==> config.mk <==
export PLATFORM = asap7
export DESIGN_NAME = prog_ram_loadable
export DESIGN_NICKNAME = d
export VERILOG_FILES = /design/src/rtl/cpu_pkg.sv /design/src/rtl/ram_core_sp.sv /design/src/rtl/prog_ram_loadable.sv
export SDC_FILE = /design/constraint.sdc
export NUM_CORES = 1
export LEC_CHECK = 0
export ABC_AREA = 1
export BUFFER_PORTS_ARGS = -buffer_cell BUFx2_ASAP7_75t_R
export CAP_MARGIN = 10
export CELL_PAD_IN_SITES_DETAIL_PLACEMENT = 0
export CELL_PAD_IN_SITES_GLOBAL_PLACEMENT = 1
export CORE_MARGIN = 1.5
export CORE_UTILIZATION = 48
export CORNER = TC
export CTS_CLUSTER_SIZE = 24
export DETAILED_ROUTE_END_ITERATION = 16
export GPL_TIMING_DRIVEN = 0
export PLACE_DENSITY_LB_ADDON = 0.1
export RECOVER_POWER = 100
export SYNTH_ARGS = -nofsm -noshare
export SYNTH_HDL_FRONTEND = slang
export SYNTH_SLANG_ARGS = --single-unit
==> constraint.sdc <==
# times in ps, capacitances in fF
create_clock -name clk -period 510 [get_ports clk]
set_clock_uncertainty 5 [all_clocks]
set_input_delay 127.5 -clock clk [delete_from_list [all_inputs] [get_ports clk]]
set_output_delay 127.5 -clock clk [all_outputs]
set_load 2 [all_outputs]
==> src/rtl/cpu_pkg.sv <==
// Shared definitions for the tiny-CPU datapath: opcode encodings and the
// instruction-store load/fetch state type.
package cpu_pkg;

  localparam logic [1:0] OP_INC = 2'b00;
  localparam logic [1:0] OP_JNO = 2'b01;
  localparam logic [1:0] OP_HLT = 2'b10;

  typedef enum logic [1:0] {
    EMPTY,
    LOAD,
    READY
  } state_t;

endpackage

==> src/rtl/ram_core_sp.sv <==
// Single-port style storage: one write port and one registered read port.
// The read register only updates when a read is requested, so it holds its value otherwise.
module ram_core_sp #(
  parameter int DATA_W = 2,
  parameter int ADDR_W = 2
) (
  input  logic              clk,
  input  logic              rst,
  input  logic              we,
  input  logic [ADDR_W-1:0] waddr,
  input  logic [DATA_W-1:0] wdata,
  input  logic              re,
  input  logic [ADDR_W-1:0] raddr,
  output logic [DATA_W-1:0] rdata
);

  localparam int DEPTH = 1 << ADDR_W;

  logic [DATA_W-1:0] mem [DEPTH];

  // The array is deliberately left out of reset; only the read register is cleared.
  always_ff @(posedge clk) begin
    if (we) begin
      mem[waddr] <= wdata;
    end
  end

  always_ff @(posedge clk) begin
    if (rst) begin
      rdata <= '0;
    end else if (re) begin
      rdata <= mem[raddr];
    end
  end

endmodule

==> src/rtl/prog_ram_loadable.sv <==
// Loadable instruction store: streamed program load with an auto-incrementing
// write pointer, and a 1-cycle fetch port that returns HLT_CODE past the program end.
module prog_ram_loadable
  import cpu_pkg::*;
#(
  parameter int              DATA_W   = 2,
  parameter int              ADDR_W   = 2,
  parameter logic [DATA_W-1:0] HLT_CODE = OP_HLT
) (
  input  logic              clk,
  input  logic              rst,
  input  logic              load_start,
  input  logic              load_valid,
  input  logic [DATA_W-1:0] load_data,
  input  logic              load_last,
  output logic              load_ready,
  input  logic              fetch_req,
  input  logic [ADDR_W-1:0] fetch_addr,
  output logic              fetch_ready,
  output logic              fetch_valid,
  output logic [DATA_W-1:0] fetch_data,
  output logic              fetch_oob,
  output logic [ADDR_W:0]   prog_len,
  output logic              busy
);

  localparam int DEPTH = 1 << ADDR_W;

  state_t            state, state_next;
  logic [ADDR_W-1:0] wr_ptr;
  logic              word_acc, fetch_acc, last_word;
  logic [DATA_W-1:0] ram_rdata;

  // load_start takes priority over both handshakes in the same cycle.
  assign load_ready  = (state == LOAD) && !load_start;
  assign fetch_ready = (state == READY) && !load_start;
  assign busy        = (state == LOAD);
  assign word_acc    = load_valid && load_ready;
  assign fetch_acc   = fetch_req && fetch_ready;
  assign last_word   = word_acc && (load_last || (wr_ptr == ADDR_W'(DEPTH - 1)));

  always_ff @(posedge clk) begin
    if (rst) begin
      state <= EMPTY;
    end else begin
      state <= state_next;
    end
  end

  always_comb begin
    state_next = state;
    case (state)
      EMPTY, READY: begin
        if (load_start) state_next = LOAD;
      end
      LOAD: begin
        if (load_start)     state_next = LOAD;
        else if (last_word) state_next = READY;
      end
      default: state_next = EMPTY;
    endcase
  end

  // prog_len stays 0 during a load and is only published on the closing word.
  always_ff @(posedge clk) begin
    if (rst) begin
      wr_ptr   <= '0;
      prog_len <= '0;
    end else if (load_start) begin
      wr_ptr   <= '0;
      prog_len <= '0;
    end else if (word_acc) begin
      wr_ptr <= wr_ptr + ADDR_W'(1);
      if (last_word) begin
        prog_len <= {1'b0, wr_ptr} + (ADDR_W + 1)'(1);
      end
    end
  end

  always_ff @(posedge clk) begin
    if (rst) begin
      fetch_valid <= 1'b0;
      fetch_oob   <= 1'b0;
    end else begin
      fetch_valid <= fetch_acc;
      if (fetch_acc) begin
        fetch_oob <= !({1'b0, fetch_addr} < prog_len);
      end
    end
  end

  ram_core_sp #(
    .DATA_W(DATA_W),
    .ADDR_W(ADDR_W)
  ) u_ram (
    .clk  (clk),
    .rst  (rst),
    .we   (word_acc),
    .waddr(wr_ptr),
    .wdata(load_data),
    .re   (fetch_acc),
    .raddr(fetch_addr),
    .rdata(ram_rdata)
  );

  assign fetch_data = fetch_oob ? HLT_CODE : ram_rdata;

endmodule

== After elaboration in Yosys (flattened, before gate mapping) ==
Memories as Yosys holds them, arrays and structs flattened. A register that Yosys moved wholly into a read port is not among the register bits.
Index checks and enable logic that the tools add are counted.
Storage, ports and cells
  memories kept: 1
  bits of input ports: 10
  RAM bits: 8
  register bits: 9
  logic and storage cells: 34
Operators by class
  reduce and logical (&&, ||, !) cells: 13
  eq/ne operators: 5
  order comparisons: 1
  multiplexer cells: 7
  add/sub/neg operators: 2
Memories
  u_ram.mem: words 4, bits a word 2, rd ports 1, clocked after Yosys merged registers in 1, wr ports 1, line ram_core_sp.sv:19  | logic [DATA_W-1:0] mem [DEPTH];
Operator list (number)
  $mux 2: 4
  $logic_and 1x1->1: 5
  $eq 2x2->1 const B: 2
  $pmux 2 s2: 1
  $reduce_and 2->1: 2
  $reduce_or 2->1: 2
  $add 2x1->3 const B: 1
  $lt 2x3->1: 1
  $ne 3x2->1 const B: 1
  $add 2x1->2 const B: 1
  $eq 2x1->1 const B: 1
  $logic_not 1->1: 2
  $logic_not 2->1: 1
  $mux 1: 2
  $ne 2x2->1 const B: 1
  $logic_or 1x1->1: 1

== Depth between registers and ports, before layout ==
Gate-level depths: netlist of the first run.
  word-level depth: 7
  mapped depth: 6
  mapped depth without buffers: 6

== By module ==
From an unflattened synthesis of the first run, not the netlist that was laid out.
Second synthesis, totals
  cells, all modules: 122
  area total of the unflattened synthesis: 15.309 µm²
Modules (own cells, without submodules)
  prog_ram_loadable: cells an instance 64, area an instance 8.223 µm², instances 1, seq. area each 2.624 µm²
  ram_core_sp: cells an instance 58, area an instance 7.086 µm², instances 1, seq. area each 2.916 µm²

== Worst setup path after synthesis of the first run ==
OpenSTA, ideal clock, no wires.
  path type: input to output
  start point: input load_start
  end point: output fetch_ready
  path slack: 192.2 ps
  required time: 377.5 ps
  arrival time: 185.3 ps
  stages: 3
  cells stage by stage: INVx2 > AND3x1 > BUFx2
On the way
  word-level cells in the longest chain between the ends: 2
RTL lines
  from (decl): line prog_ram_loadable.sv:12  | input logic load_start,
  $logic_not 1->1: line prog_ram_loadable.sv:36  | assign fetch_ready = (state == READY) && !load_start;
  $logic_and 1x1->1: line prog_ram_loadable.sv:36
  to (decl): line prog_ram_loadable.sv:19  | output logic fetch_ready,
No other way between the ends.

== Worst setup path in the final report of the first run ==
Same ends and word-level chain as after synthesis.

==> summary.log, run 1 <==
INFO  run_status     outcome=finished, final reports clean
INFO  global_route   grt_util_m4=0.0187
INFO  timing         setup_violations=0
INFO  timing         finalWorstSetupSlack=129ps
INFO  layout         most_common_library_cell_in_the_layout_ignoring_fill_and_taps=BUFx2_ASAP7_75t_R
INFO  clocking       cts_hold_buf=0
INFO  pwr            power.clock.fraction=0.249
INFO  place          hpwl=223µm
INFO  critical_path  critPathCaptureType=output pin
INFO  critical_path  timing.setup.critical_path_class=input pin to output pin
INFO  route          drt-pass1-iter-count=4
INFO  logic_synthesis synth.ff_latch_count=19
INFO  pwr            power=0.0000853W
INFO  pwr            seq_power_share=0.570
INFO  floorplanning  initial_utilization=0.508
INFO  timing         tightestPinTransition=67.8ps
INFO  layout         multi_input_gate_area=9.58µm²
INFO  global_route   top_usage_layer=M2
INFO  clocking       cts-root-buf=BUFx2_ASAP7_75t_R
INFO  critical_path  worst-path-max-fanout=4
INFO  logic_synthesis synth-warning-count=1
INFO  critical_path  critPathArrivalTime=249ps
INFO  global_route   first_global_vias=1074
INFO  critical_path  critical_path.cell_chain=BUFx2, INVx1, AND3x1, BUFx2, BUFx2
INFO  layout         layout.nets=160
INFO  clocking       worst_skew_pair.late_latency=45ps
INFO  clocking       postCtsSetupRepairBufs=0
INFO  critical_path  worstSetupStartpointType=input pin
INFO  critical_path  cpMostUsedCell=BUFx2_ASAP7_75t_R
INFO  place          place.port_buffers=16
INFO  critical_path  cpLargestDelayFamily=buffers and inverters
INFO  pwr            comb_power_share=0.180
INFO  layout         num-fill-cells=203
INFO  logic_synthesis synth-seq-area-share=0.327
INFO  floorplanning  die-area=80.0µm²
INFO  clocking       post_cts_resize_count=0
INFO  logic_synthesis synth.distinct_cells=20
INFO  route          drt-wirelength-per-cell=1.36µm
INFO  floorplanning  num_rows=21
INFO  timing         layout_min_cycle_time=381ps
INFO  critical_path  crit_required=378ps
INFO  layout         finish.utilization=0.575
INFO  layout         drive_gt1_frac=0.309
INFO  pwr            power.share.switching=0.280
INFO  floorplanning  top_level_ports=20
INFO  global_route   grt_remaining_overflow=0
INFO  route          remaining_drc_errors=0
INFO  timing         max_freq=2620MHz
INFO  timing         final_sum_of_negative_setup_slack=0ps
INFO  logic_synthesis synth_cells=129
INFO  logic_synthesis post_synth_design_cell_area=17.0µm²
INFO  floorplanning  die-height=8.94µm
INFO  place          place.gp.congestion=0.488
INFO  clocking       clock_path_buffers=2
INFO  critical_path  timing.critical_path.depth=5
INFO  critical_path  critical_path.slowest_cell=AND3x1_ASAP7_75t_R
INFO  timing         hold_violation_count_in_the_final_report=0
INFO  logic_synthesis synthesis.nets=139
INFO  clocking       cts_num_sinks=19
INFO  layout         register_area=5.54µm²
INFO  pwr            total_leakage_power=16.5nW
INFO  clocking       cts-buffers-inserted=3
INFO  pwr            power.density_cell_area=4440nW/µm²
INFO  layout         synthesis_to_finish_area_growth=13.2%
INFO  route          vias_per_cell=5.58
INFO  layout         layout.cells.most_common_list=26 x BUFx2_ASAP7_75t_R, 19 x DFFHQNx1_ASAP7_75t_R, 16 x INVx1_ASAP7_75t_R
INFO  critical_path  critical_path.max_stage_delay=29ps
INFO  floorplanning  die_w=8.94µm
INFO  route          number_of_vias_after_detailed_routing=1065
INFO  clocking       path_clk_slew=32ps
INFO  pwr            vdd_drop_max=2.99mV
INFO  min_path       worstHoldPathCells=2
INFO  clocking       ctsHtreeMaxLevel=1
INFO  job            max_cap_violations=0
INFO  pwr            net-switching-power=0.0000239W
INFO  global_route   grt_util_all_layers=0.0445
INFO  route          wl=259µm
INFO  critical_path  reg2regPathDepth=6
INFO  global_route   first_pass_grt_wire_length=452µm
INFO  timing         rsz0062_at_grt=false
INFO  pwr            internal_power=0.0000614W
INFO  timing         report.final.slew_viol_count=0
INFO  timing         worst_hold_slack=58.6ps
INFO  critical_path  cp.buffers_inverters=4
INFO  timing         timing.final.crit_share=0.747
INFO  logic_synthesis post_synth.cell_area_avg=0.131µm²
INFO  route          postRouteAntennaNets=0
INFO  place          preCtsSetupSlack=135ps
INFO  global_route   gr-usage-m3=0.0851
INFO  timing         max-slew-margin-rel=0.788
INFO  floorplanning  core_area=33.4µm²
INFO  layout         diodes=0
INFO  global_route   gr-usage-m2=0.0947
INFO  clocking       cts_tree=done
INFO  min_path       min-delay-path-class=flip-flop to flip-flop
INFO  route          number_of_drc_violations_after_detailed_routing_iteration_0=8
INFO  global_route   grt_start_max_net_pins=11
-- layer usage --
layer | routed length (µm) | vias up
M1 | - | 448
M2 | 108 | 565
M3 | 123 | 38
M4 | 15 | 14
M5 | 11 | 0
M6 | 0 | 0
M7 | 0 | -
-- final timing paths --
path	to	slack [ps]	start
min	u_ram.mem[0][1]	59	u_ram.mem[0][1]
max	fetch_ready	129	load_start
min reg2reg	u_ram.mem[0][1]	59	u_ram.mem[0][1]
max reg2reg	u_ram.mem[2][1]	255	state[0]
-- stage by stage --
stage / cells / area [µm²]
after floorplan: 129 / 17.0
after global placement: 187 / 19.3
after detailed placement: 187 / 19.3
after CTS: 191 / 19.6
after global routing: 191 / 19.2
final: 191 / 19.2
-- worst min-delay path, delay by kind of cell (launching register included) --
kind	cells	cell delay [ps]
compound gates	1	20
simple gates	1	8
flops	1	55
-- cell usage after synthesis (all sizes together) --
master | count | share of area
OR2 | 1 | 0.0052
AND3 | 3 | 0.022
AO21 | 12 | 0.064
NOR2 | 16 | 0.093
AOI21 | 8 | 0.055
AND2 | 3 | 0.015
INV | 18 | 0.051
NAND3 | 11 | 0.10
DFFHQN | 19 | 0.33
NAND2 | 19 | 0.13
NOR3 | 1 | 0.017
OAI21 | 10 | 0.069
AND4 | 1 | 0.0060
BUF | 7 | 0.043
-- cell families (layout without fill, tap and decap cells) --
kind of cell	count (synthesis)	count (layout)	share of synthesized area
flip-flops	19	19	0.327
buffers and inverters	25	45	0.0937
AND/OR/NAND/NOR	55	55	0.392
AO/OA/AOI/OAI	30	30	0.187
-- flip-flops by register name, summed over array words and instances (netlist names) --
register,count
fetch_oob,1
wr_ptr,2
state,2
prog_len,3
fetch_valid,1
u_ram.mem,8
u_ram.rdata,2
-- area by class of cell --
cell class | instances | area share
multi-input combinational | 85 | 0.499
sequential | 19 | 0.289
tap | 42 | 0.0638
timing repair buffer | 16 | 0.0607
inverter | 18 | 0.0425
buffer | 7 | 0.0304
clock buffer | 4 | 0.0152
-- power groups by stage --
stage | Clock (W) | Combinational (W) | Sequential [W]
after floorplan | 0 | 0.0000133 | 0.0000504
after global placement | 0 | 0.0000160 | 0.0000506
after detailed placement | 0 | 0.0000162 | 0.0000507
after CTS | 0.0000219 | 0.0000163 | 0.0000487
after global routing | 0.0000226 | 0.0000161 | 0.0000488
final | 0.0000213 | 0.0000154 | 0.0000486
(Power assumes the default switching activity.)
==> inputs of run 2 (changes only) <==
--- a/config.mk
+++ b/config.mk
@@ -11,7 +11,7 @@
 export CELL_PAD_IN_SITES_DETAIL_PLACEMENT = 0
 export CELL_PAD_IN_SITES_GLOBAL_PLACEMENT = 1
 export CORE_MARGIN = 1.5
-export CORE_UTILIZATION = 48
+export CORE_UTILIZATION = 40
 export CORNER = TC
 export CTS_CLUSTER_SIZE = 24
 export DETAILED_ROUTE_END_ITERATION = 16
==> constraint.sdc (replaced) <==
# times in ps, capacitances in fF
create_clock -name clk -period 350 [get_ports clk]
set_clock_uncertainty 5 [all_clocks]
set_input_delay 87.5 -clock clk [delete_from_list [all_inputs] [get_ports clk]]
set_output_delay 87.5 -clock clk [all_outputs]
set_load 2 [all_outputs]
==> summary.log, run 2 (synthesized netlist as in run 1, its figures left out) <==
INFO  critical_path  critical_path.cell_chain=INVx1, AND3x1, BUFx2, BUFx2
INFO  place          place.gp.congestion=0.477 [-2.4%]
INFO  clocking       ctsHtreeMaxLevel=1 [unchanged]
INFO  layout         most_common_library_cell_in_the_layout_ignoring_fill_and_taps=BUFx2_ASAP7_75t_R
INFO  route          wl=257µm [-0.77%]
INFO  clocking       post_cts_resize_count=0 [unchanged]
INFO  floorplanning  die-area=90.4µm² [+13%]
INFO  timing         report.final.slew_viol_count=0 [unchanged]
INFO  critical_path  crit_required=258ps [-120 ps]
INFO  floorplanning  initial_utilization=0.421 [-0.0867]
INFO  critical_path  critical_path.slowest_cell=DFFHQNx1_ASAP7_75t_R
INFO  critical_path  critical_path.max_stage_delay=67ps [+37 ps]
INFO  layout         max_ffs_per_register=8 [unchanged]
INFO  layout         layout.nets=160 [unchanged]
INFO  floorplanning  die-height=9.51µm [+6.3%]
INFO  global_route   first_global_vias=1066 [-0.74%]
INFO  critical_path  cp.buffers_inverters=3 [-1]
INFO  layout         layout.cells.most_common_list=26 x BUFx2_ASAP7_75t_R, 19 x DFFHQNx1_ASAP7_75t_R, 15 x INVx1_ASAP7_75t_R, 15 x NOR2x1_ASAP7_75t_R, 11 x NAND3x1_ASAP7_75t_R
INFO  pwr            total_leakage_power=16.6nW [+0.15%]
INFO  route          remaining_drc_errors=0 [unchanged]
INFO  clocking       path_clk_slew=32ps [about the same]
INFO  timing         finalWorstSetupSlack=42.4ps [-86.6 ps]
INFO  clocking       clock_path_buffers=2 [unchanged]
INFO  layout         synthesis_to_finish_area_growth=14.0%
INFO  critical_path  critPathArrivalTime=215ps [-33 ps]
INFO  timing         hold_violation_count_in_the_final_report=0 [unchanged]
INFO  floorplanning  num_rows=23 [+9.5%]
INFO  place          preCtsSetupSlack=56.0ps [-78.9 ps]
INFO  min_path       worstHoldPathCells=2 [unchanged]
INFO  floorplanning  die_w=9.51µm [+6.3%]
INFO  critical_path  worstSetupStartpointType=flip-flop
INFO  route          number_of_vias_after_detailed_routing=1030 [-3.3%]
INFO  timing         tightestPinTransition=66.9ps [-0.838 ps]
INFO  layout         regMostFlops=u_ram.mem
INFO  clocking       cts-root-buf=BUFx2_ASAP7_75t_R
INFO  global_route   first_pass_grt_wire_length=445µm [-1.5%]
INFO  clocking       cts_hold_buf=0 [unchanged]
INFO  clocking       cts_num_sinks=19 [unchanged]
INFO  timing         timing.final.crit_share=0.879
INFO  min_path       worst_hold_startpoint=rst
INFO  clocking       worst_skew_pair.late_latency=46ps [about the same]
INFO  timing         max-slew-margin-rel=0.791 [+0.00262]
INFO  place          hpwl=220µm [-1.3%]
INFO  layout         num-fill-cells=238 [+17%]
INFO  pwr            power.density_cell_area=6430nW/µm² [+45%]
INFO  clocking       cts_tree=done
INFO  critical_path  cpMostUsedCell=BUFx2_ASAP7_75t_R
INFO  layout         reg_top3=u_ram.mem x8, prog_len x3
INFO  critical_path  r2r_slack=97ps [-158 ps]
INFO  route          postRouteAntennaNets=0 [unchanged]
INFO  critical_path  cpLargestDelayFamily=buffers and inverters
INFO  floorplanning  core_area=40.2µm² [+21%]
INFO  run_status     outcome=finished, final reports clean
INFO  timing         max_freq=3250MHz
INFO  route          number_of_drc_violations_after_detailed_routing_iteration_0=13 [+5]
INFO  clocking       cts-buffers-inserted=3 [unchanged]
INFO  critical_path  worst-path-max-fanout=4 [unchanged]
INFO  layout         drive_gt1_frac=0.315 [+0.00671]
INFO  critical_path  regToRegStartpoint=state[0]
INFO  min_path       worst_hold_path.endpoint=fetch_oob
INFO  route          drt-wirelength-per-cell=1.32µm [-2.8%]
INFO  place          place.port_buffers=16 [unchanged]
INFO  layout         diodes=0 [unchanged]
INFO  critical_path  reg2regPathDepth=6 [unchanged]
INFO  floorplanning  top_level_ports=20 [unchanged]
INFO  min_path       min-delay-path-class=input pin to flip-flop
INFO  timing         setup_violations=0 [unchanged]
INFO  critical_path  timing.rr.end=u_ram.mem[2][1]
INFO  pwr            vdd_drop_max=1.79mV [-40%]
INFO  timing         layout_min_cycle_time=308ps
INFO  timing         final_sum_of_negative_setup_slack=0ps [unchanged]
INFO  route          vias_per_cell=5.28 [-5.3%]
INFO  global_route   grt_remaining_overflow=0 [unchanged]
INFO  critical_path  timing.setup.critical_path_class=flip-flop to output pin
INFO  job            max_cap_violations=0 [unchanged]
INFO  critical_path  critPathCaptureType=output pin
INFO  route          drt-pass1-iter-count=2 [-2]
INFO  clocking       postCtsSetupRepairBufs=0 [unchanged]
INFO  global_route   grt_start_max_net_pins=11 [unchanged]
INFO  global_route   grt_util_all_layers=0.0387 [-0.00573]
INFO  timing         rsz0062_at_grt=false
-- run 2: area by class of cell --
class | instances | area [µm²] | share of cell area
tap | 46 | 1.34 | 0.0694
buffer | 7 | 0.583 | 0.0302
sequential | 19 | 5.54 | 0.287
clock buffer | 4 | 0.292 | 0.0151
timing repair buffer | 16 | 1.17 | 0.0603
inverter | 18 | 0.831 | 0.0430
multi-input combinational | 85 | 9.58 | 0.495
-- run 2: power by group --
group	switching [W]	internal [W]	total, W
Sequential	0.00000202	0.0000687	0.0000708
Clock	0.0000195	0.0000117	0.0000312
Combinational	0.0000133	0.00000902	0.0000224
Total	0.0000349	0.0000895	0.000124
-- run 2: worst max-delay path by stage --
stage | start | end | cells past startpoint
5_1_grt | state[1] | fetch_ready | 4
3_5_place_dp | load_start | fetch_ready | 5
6_report | state[1] | fetch_ready | 4
4_1_cts | state[1] | fetch_ready | 4
2_1_floorplan | load_start | fetch_ready | 3
3_3_place_gp | load_start | fetch_ready | 5
-- run 2: metrics by stage --
stage	cell area, µm²	instances	hold slack (ps)	power [W]	util
final	19.3	195	44.1	0.000124	0.480
after global placement	19.5	191	59.5	0.0000972	0.484
after global routing	19.3	195	41.1	0.000129	0.480
after CTS	19.8	195	42.4	0.000127	0.491
after floorplan	17.0	129	56.8	0.0000928	-
after detailed placement	19.5	191	59.9	0.0000975	0.484
-- run 2: layer usage --
layer / share of wire / vias to the layer above / global-route usage / routed length (µm)
M1: - / 448 / - / -
M2: 0.46 / 543 / 0.0862 / 117
M3: 0.45 / 25 / 0.0716 / 116
M4: 0.047 / 14 / 0.0146 / 12
M5: 0.039 / 0 / 0.0175 / 10
M6: 0 / 0 / 0 / 0
M7: 0 / - / 0 / 0
==> inputs of run 3 (changes only) <==
--- a/config.mk
+++ b/config.mk
@@ -11,11 +11,12 @@
 export CELL_PAD_IN_SITES_DETAIL_PLACEMENT = 0
 export CELL_PAD_IN_SITES_GLOBAL_PLACEMENT = 1
 export CORE_MARGIN = 1.5
-export CORE_UTILIZATION = 40
+export CORE_UTILIZATION = 35
 export CORNER = TC
 export CTS_CLUSTER_SIZE = 24
 export DETAILED_ROUTE_END_ITERATION = 16
 export GPL_TIMING_DRIVEN = 0
+export MAX_ROUTING_LAYER = M5
 export PLACE_DENSITY_LB_ADDON = 0.1
 export RECOVER_POWER = 100
 export SYNTH_ARGS = -nofsm -noshare
==> summary.log, run 3 (synthesized netlist as in run 1, its figures left out) <==
INFO  timing         layout_min_cycle_time=309ps [+1.65 ps]
INFO  clocking       postCtsSetupRepairBufs=0 [unchanged]
INFO  floorplanning  die-height=9.96µm [+4.7%]
INFO  critical_path  cpLargestDelayFamily=buffers and inverters
INFO  layout         synthesis_to_finish_area_growth=15.5%
INFO  critical_path  critical_path.cell_chain=INVx1, AND3x1, BUFx2, BUFx2
INFO  clocking       cts_hold_buf=0 [unchanged]
INFO  pwr            vdd_drop_max=1.19mV [-33%]
INFO  critical_path  worstSetupStartpointType=flip-flop
INFO  clocking       ctsHtreeMaxLevel=1 [unchanged]
INFO  timing         final_sum_of_negative_setup_slack=0ps [unchanged]
INFO  clocking       clock_path_buffers=2 [unchanged]
INFO  clocking       worst_skew_pair.late_latency=47ps [about the same]
INFO  floorplanning  die-area=99.2µm² [+9.7%]
INFO  floorplanning  core_area=46.7µm² [+16%]
INFO  critical_path  critical_path.slowest_cell=DFFHQNx1_ASAP7_75t_R
INFO  pwr            power.density_cell_area=6920nW/µm² [+7.6%]
INFO  timing         hold_violation_count_in_the_final_report=0 [unchanged]
INFO  place          dp_cells=195 [+2.1%]
INFO  layout         max_ffs_per_register=8 [unchanged]
INFO  timing         max_freq=3230MHz [-0.53%]
INFO  clocking       post_cts_resize_count=0 [unchanged]
INFO  clocking       cts-root-buf=BUFx2_ASAP7_75t_R
INFO  place          hpwl=234µm [+6.1%]
INFO  timing         timing.final.crit_share=0.884 [+0.00473]
INFO  floorplanning  top_level_ports=20 [unchanged]
INFO  timing         report.final.slew_viol_count=0 [unchanged]
INFO  floorplanning  initial_utilization=0.363 [-0.0579]
INFO  layout         drive_gt1_frac=0.315 [unchanged]
INFO  critical_path  crit_required=258ps [about the same]
INFO  floorplanning  die_w=9.96µm [+4.7%]
INFO  route          wl=275µm [+7.0%]
INFO  clocking       cts-buffers-inserted=3 [unchanged]
INFO  layout         reg_top3=u_ram.mem x8, prog_len x3
INFO  place          place.gp.congestion=0.515 [+8.1%]
INFO  layout         most_common_library_cell_in_the_layout_ignoring_fill_and_taps=BUFx2_ASAP7_75t_R
INFO  critical_path  worst-path-max-fanout=4 [unchanged]
INFO  global_route   grt_start_max_net_pins=12 [+1]
INFO  clocking       cts_num_sinks=19 [unchanged]
INFO  critical_path  cp.buffers_inverters=3 [unchanged]
INFO  critical_path  cpMostUsedCell=BUFx2_ASAP7_75t_R
INFO  route          remaining_drc_errors=0 [unchanged]
INFO  timing         setup_violations=0 [unchanged]
INFO  global_route   first_pass_grt_wire_length=469µm [+5.4%]
INFO  clocking       cts_tree=done
INFO  layout         regMostFlops=u_ram.mem
INFO  layout         layout.nets=160 [unchanged]
INFO  global_route   grt_remaining_overflow=0 [unchanged]
INFO  critical_path  critical_path.max_stage_delay=67ps [about the same]
INFO  global_route   grt_util_all_layers=0.0481 [+0.00936]
INFO  clocking       path_clk_slew=34ps [+2 ps]
INFO  timing         max-slew-margin-rel=0.784 [-0.00700]
INFO  route          postRouteAntennaNets=0 [unchanged]
INFO  timing         rsz0062_at_grt=false
INFO  critical_path  critPathArrivalTime=217ps [+2 ps]
INFO  timing         tightestPinTransition=69.2ps [+2.24 ps]
INFO  min_path       min-delay-path-class=input pin to flip-flop
INFO  run_status     outcome=finished, final reports clean
INFO  layout         layout.cells.most_common_list=25 x BUFx2_ASAP7_75t_R, 19 x DFFHQNx1_ASAP7_75t_R, 15 x INVx1_ASAP7_75t_R, 15 x NOR2x1_ASAP7_75t_R, 11 x NAND3x1_ASAP7_75t_R
INFO  critical_path  timing.setup.critical_path_class=flip-flop to output pin
INFO  route          m3WireLength=123µm [+6.0%]
INFO  route          drt-pass1-iter-count=2 [unchanged]
INFO  critical_path  critPathCaptureType=output pin
INFO  route          vias_per_cell=5.28 [-0.11%]
INFO  layout         final_std_cells_w_o_fill=199 [+2.1%]
INFO  pwr            total_leakage_power=16.8nW [+1.4%]
INFO  layout         diodes=0 [unchanged]
INFO  job            max_cap_violations=0 [unchanged]
INFO  route          number_of_drc_violations_after_detailed_routing_iteration_0=8 [-5]
INFO  route          number_of_vias_after_detailed_routing=1050 [+1.9%]
INFO  route          drt-wirelength-per-cell=1.38µm [+4.9%]
INFO  place          place.port_buffers=16 [unchanged]
INFO  global_route   first_global_vias=1064 [-0.19%]
INFO  floorplanning  num_rows=25 [+8.7%]
INFO  route          detailed_routing_wirelength_on_m2=119µm [+1.7%]
INFO  route          dr_wl_m4=16µm [+33%]
## run 3: cell count changes in the layout (fill, tap and decap cells not counted)
cell	previous run	this run
BUFx2_ASAP7_75t_R	26	25
BUFx10_ASAP7_75t_R	0	1
## run 3: final timing paths
kind | endpoint | start | cells after the start | slack (ps)
max | fetch_ready | state[1] | 4 | 41
min | state[1] | rst | 2 | 42
max reg2reg | u_ram.mem[2][1] | state[0] | 6 | 95
min reg2reg | u_ram.mem[1][0] | u_ram.mem[1][0] | 2 | 59
## run 3: area by class of cell
cell class / count / area [µm²]
Tap cell: 50 / 1.46
Fill cell: 264 / 27.1
Multi-Input combinational cell: 85 / 9.58
Inverter: 18 / 0.831
Clock buffer: 4 / 0.423
Buffer: 7 / 0.583
Timing Repair Buffer: 16 / 1.17
Sequential cell: 19 / 5.54
## run 3: stage by stage
stage	power (W)	worst slack [ps]	utilization	area (µm²)	hold slack [ps]
2_1_floorplan	0.0000928	112	-	17.0	56.8
3_3_place_gp	0.0000973	55.7	0.420	19.6	60.5
3_5_place_dp	0.0000976	55.7	0.420	19.6	60.6
4_1_cts	0.000138	46.6	0.429	20.0	41.3
5_1_grt	0.000139	31.5	0.420	19.6	40.5
6_report	0.000135	40.7	0.420	19.6	42.4
## run 3: where the power goes
part	switching, W	internal [W]
logic	0.0000135	0.00000902
registers	0.00000212	0.0000687
clock network	0.0000214	0.0000208
## run 3: per-layer routing
layer  up-vias  global-route usage  part of all wire
M3          45              0.0657              0.45
M5           0              0.0178             0.055
M2         543              0.0841              0.43
M4          14              0.0139             0.058
M7           -                   -                 0
M1         448                   -                 -
M6           0                   -                 0
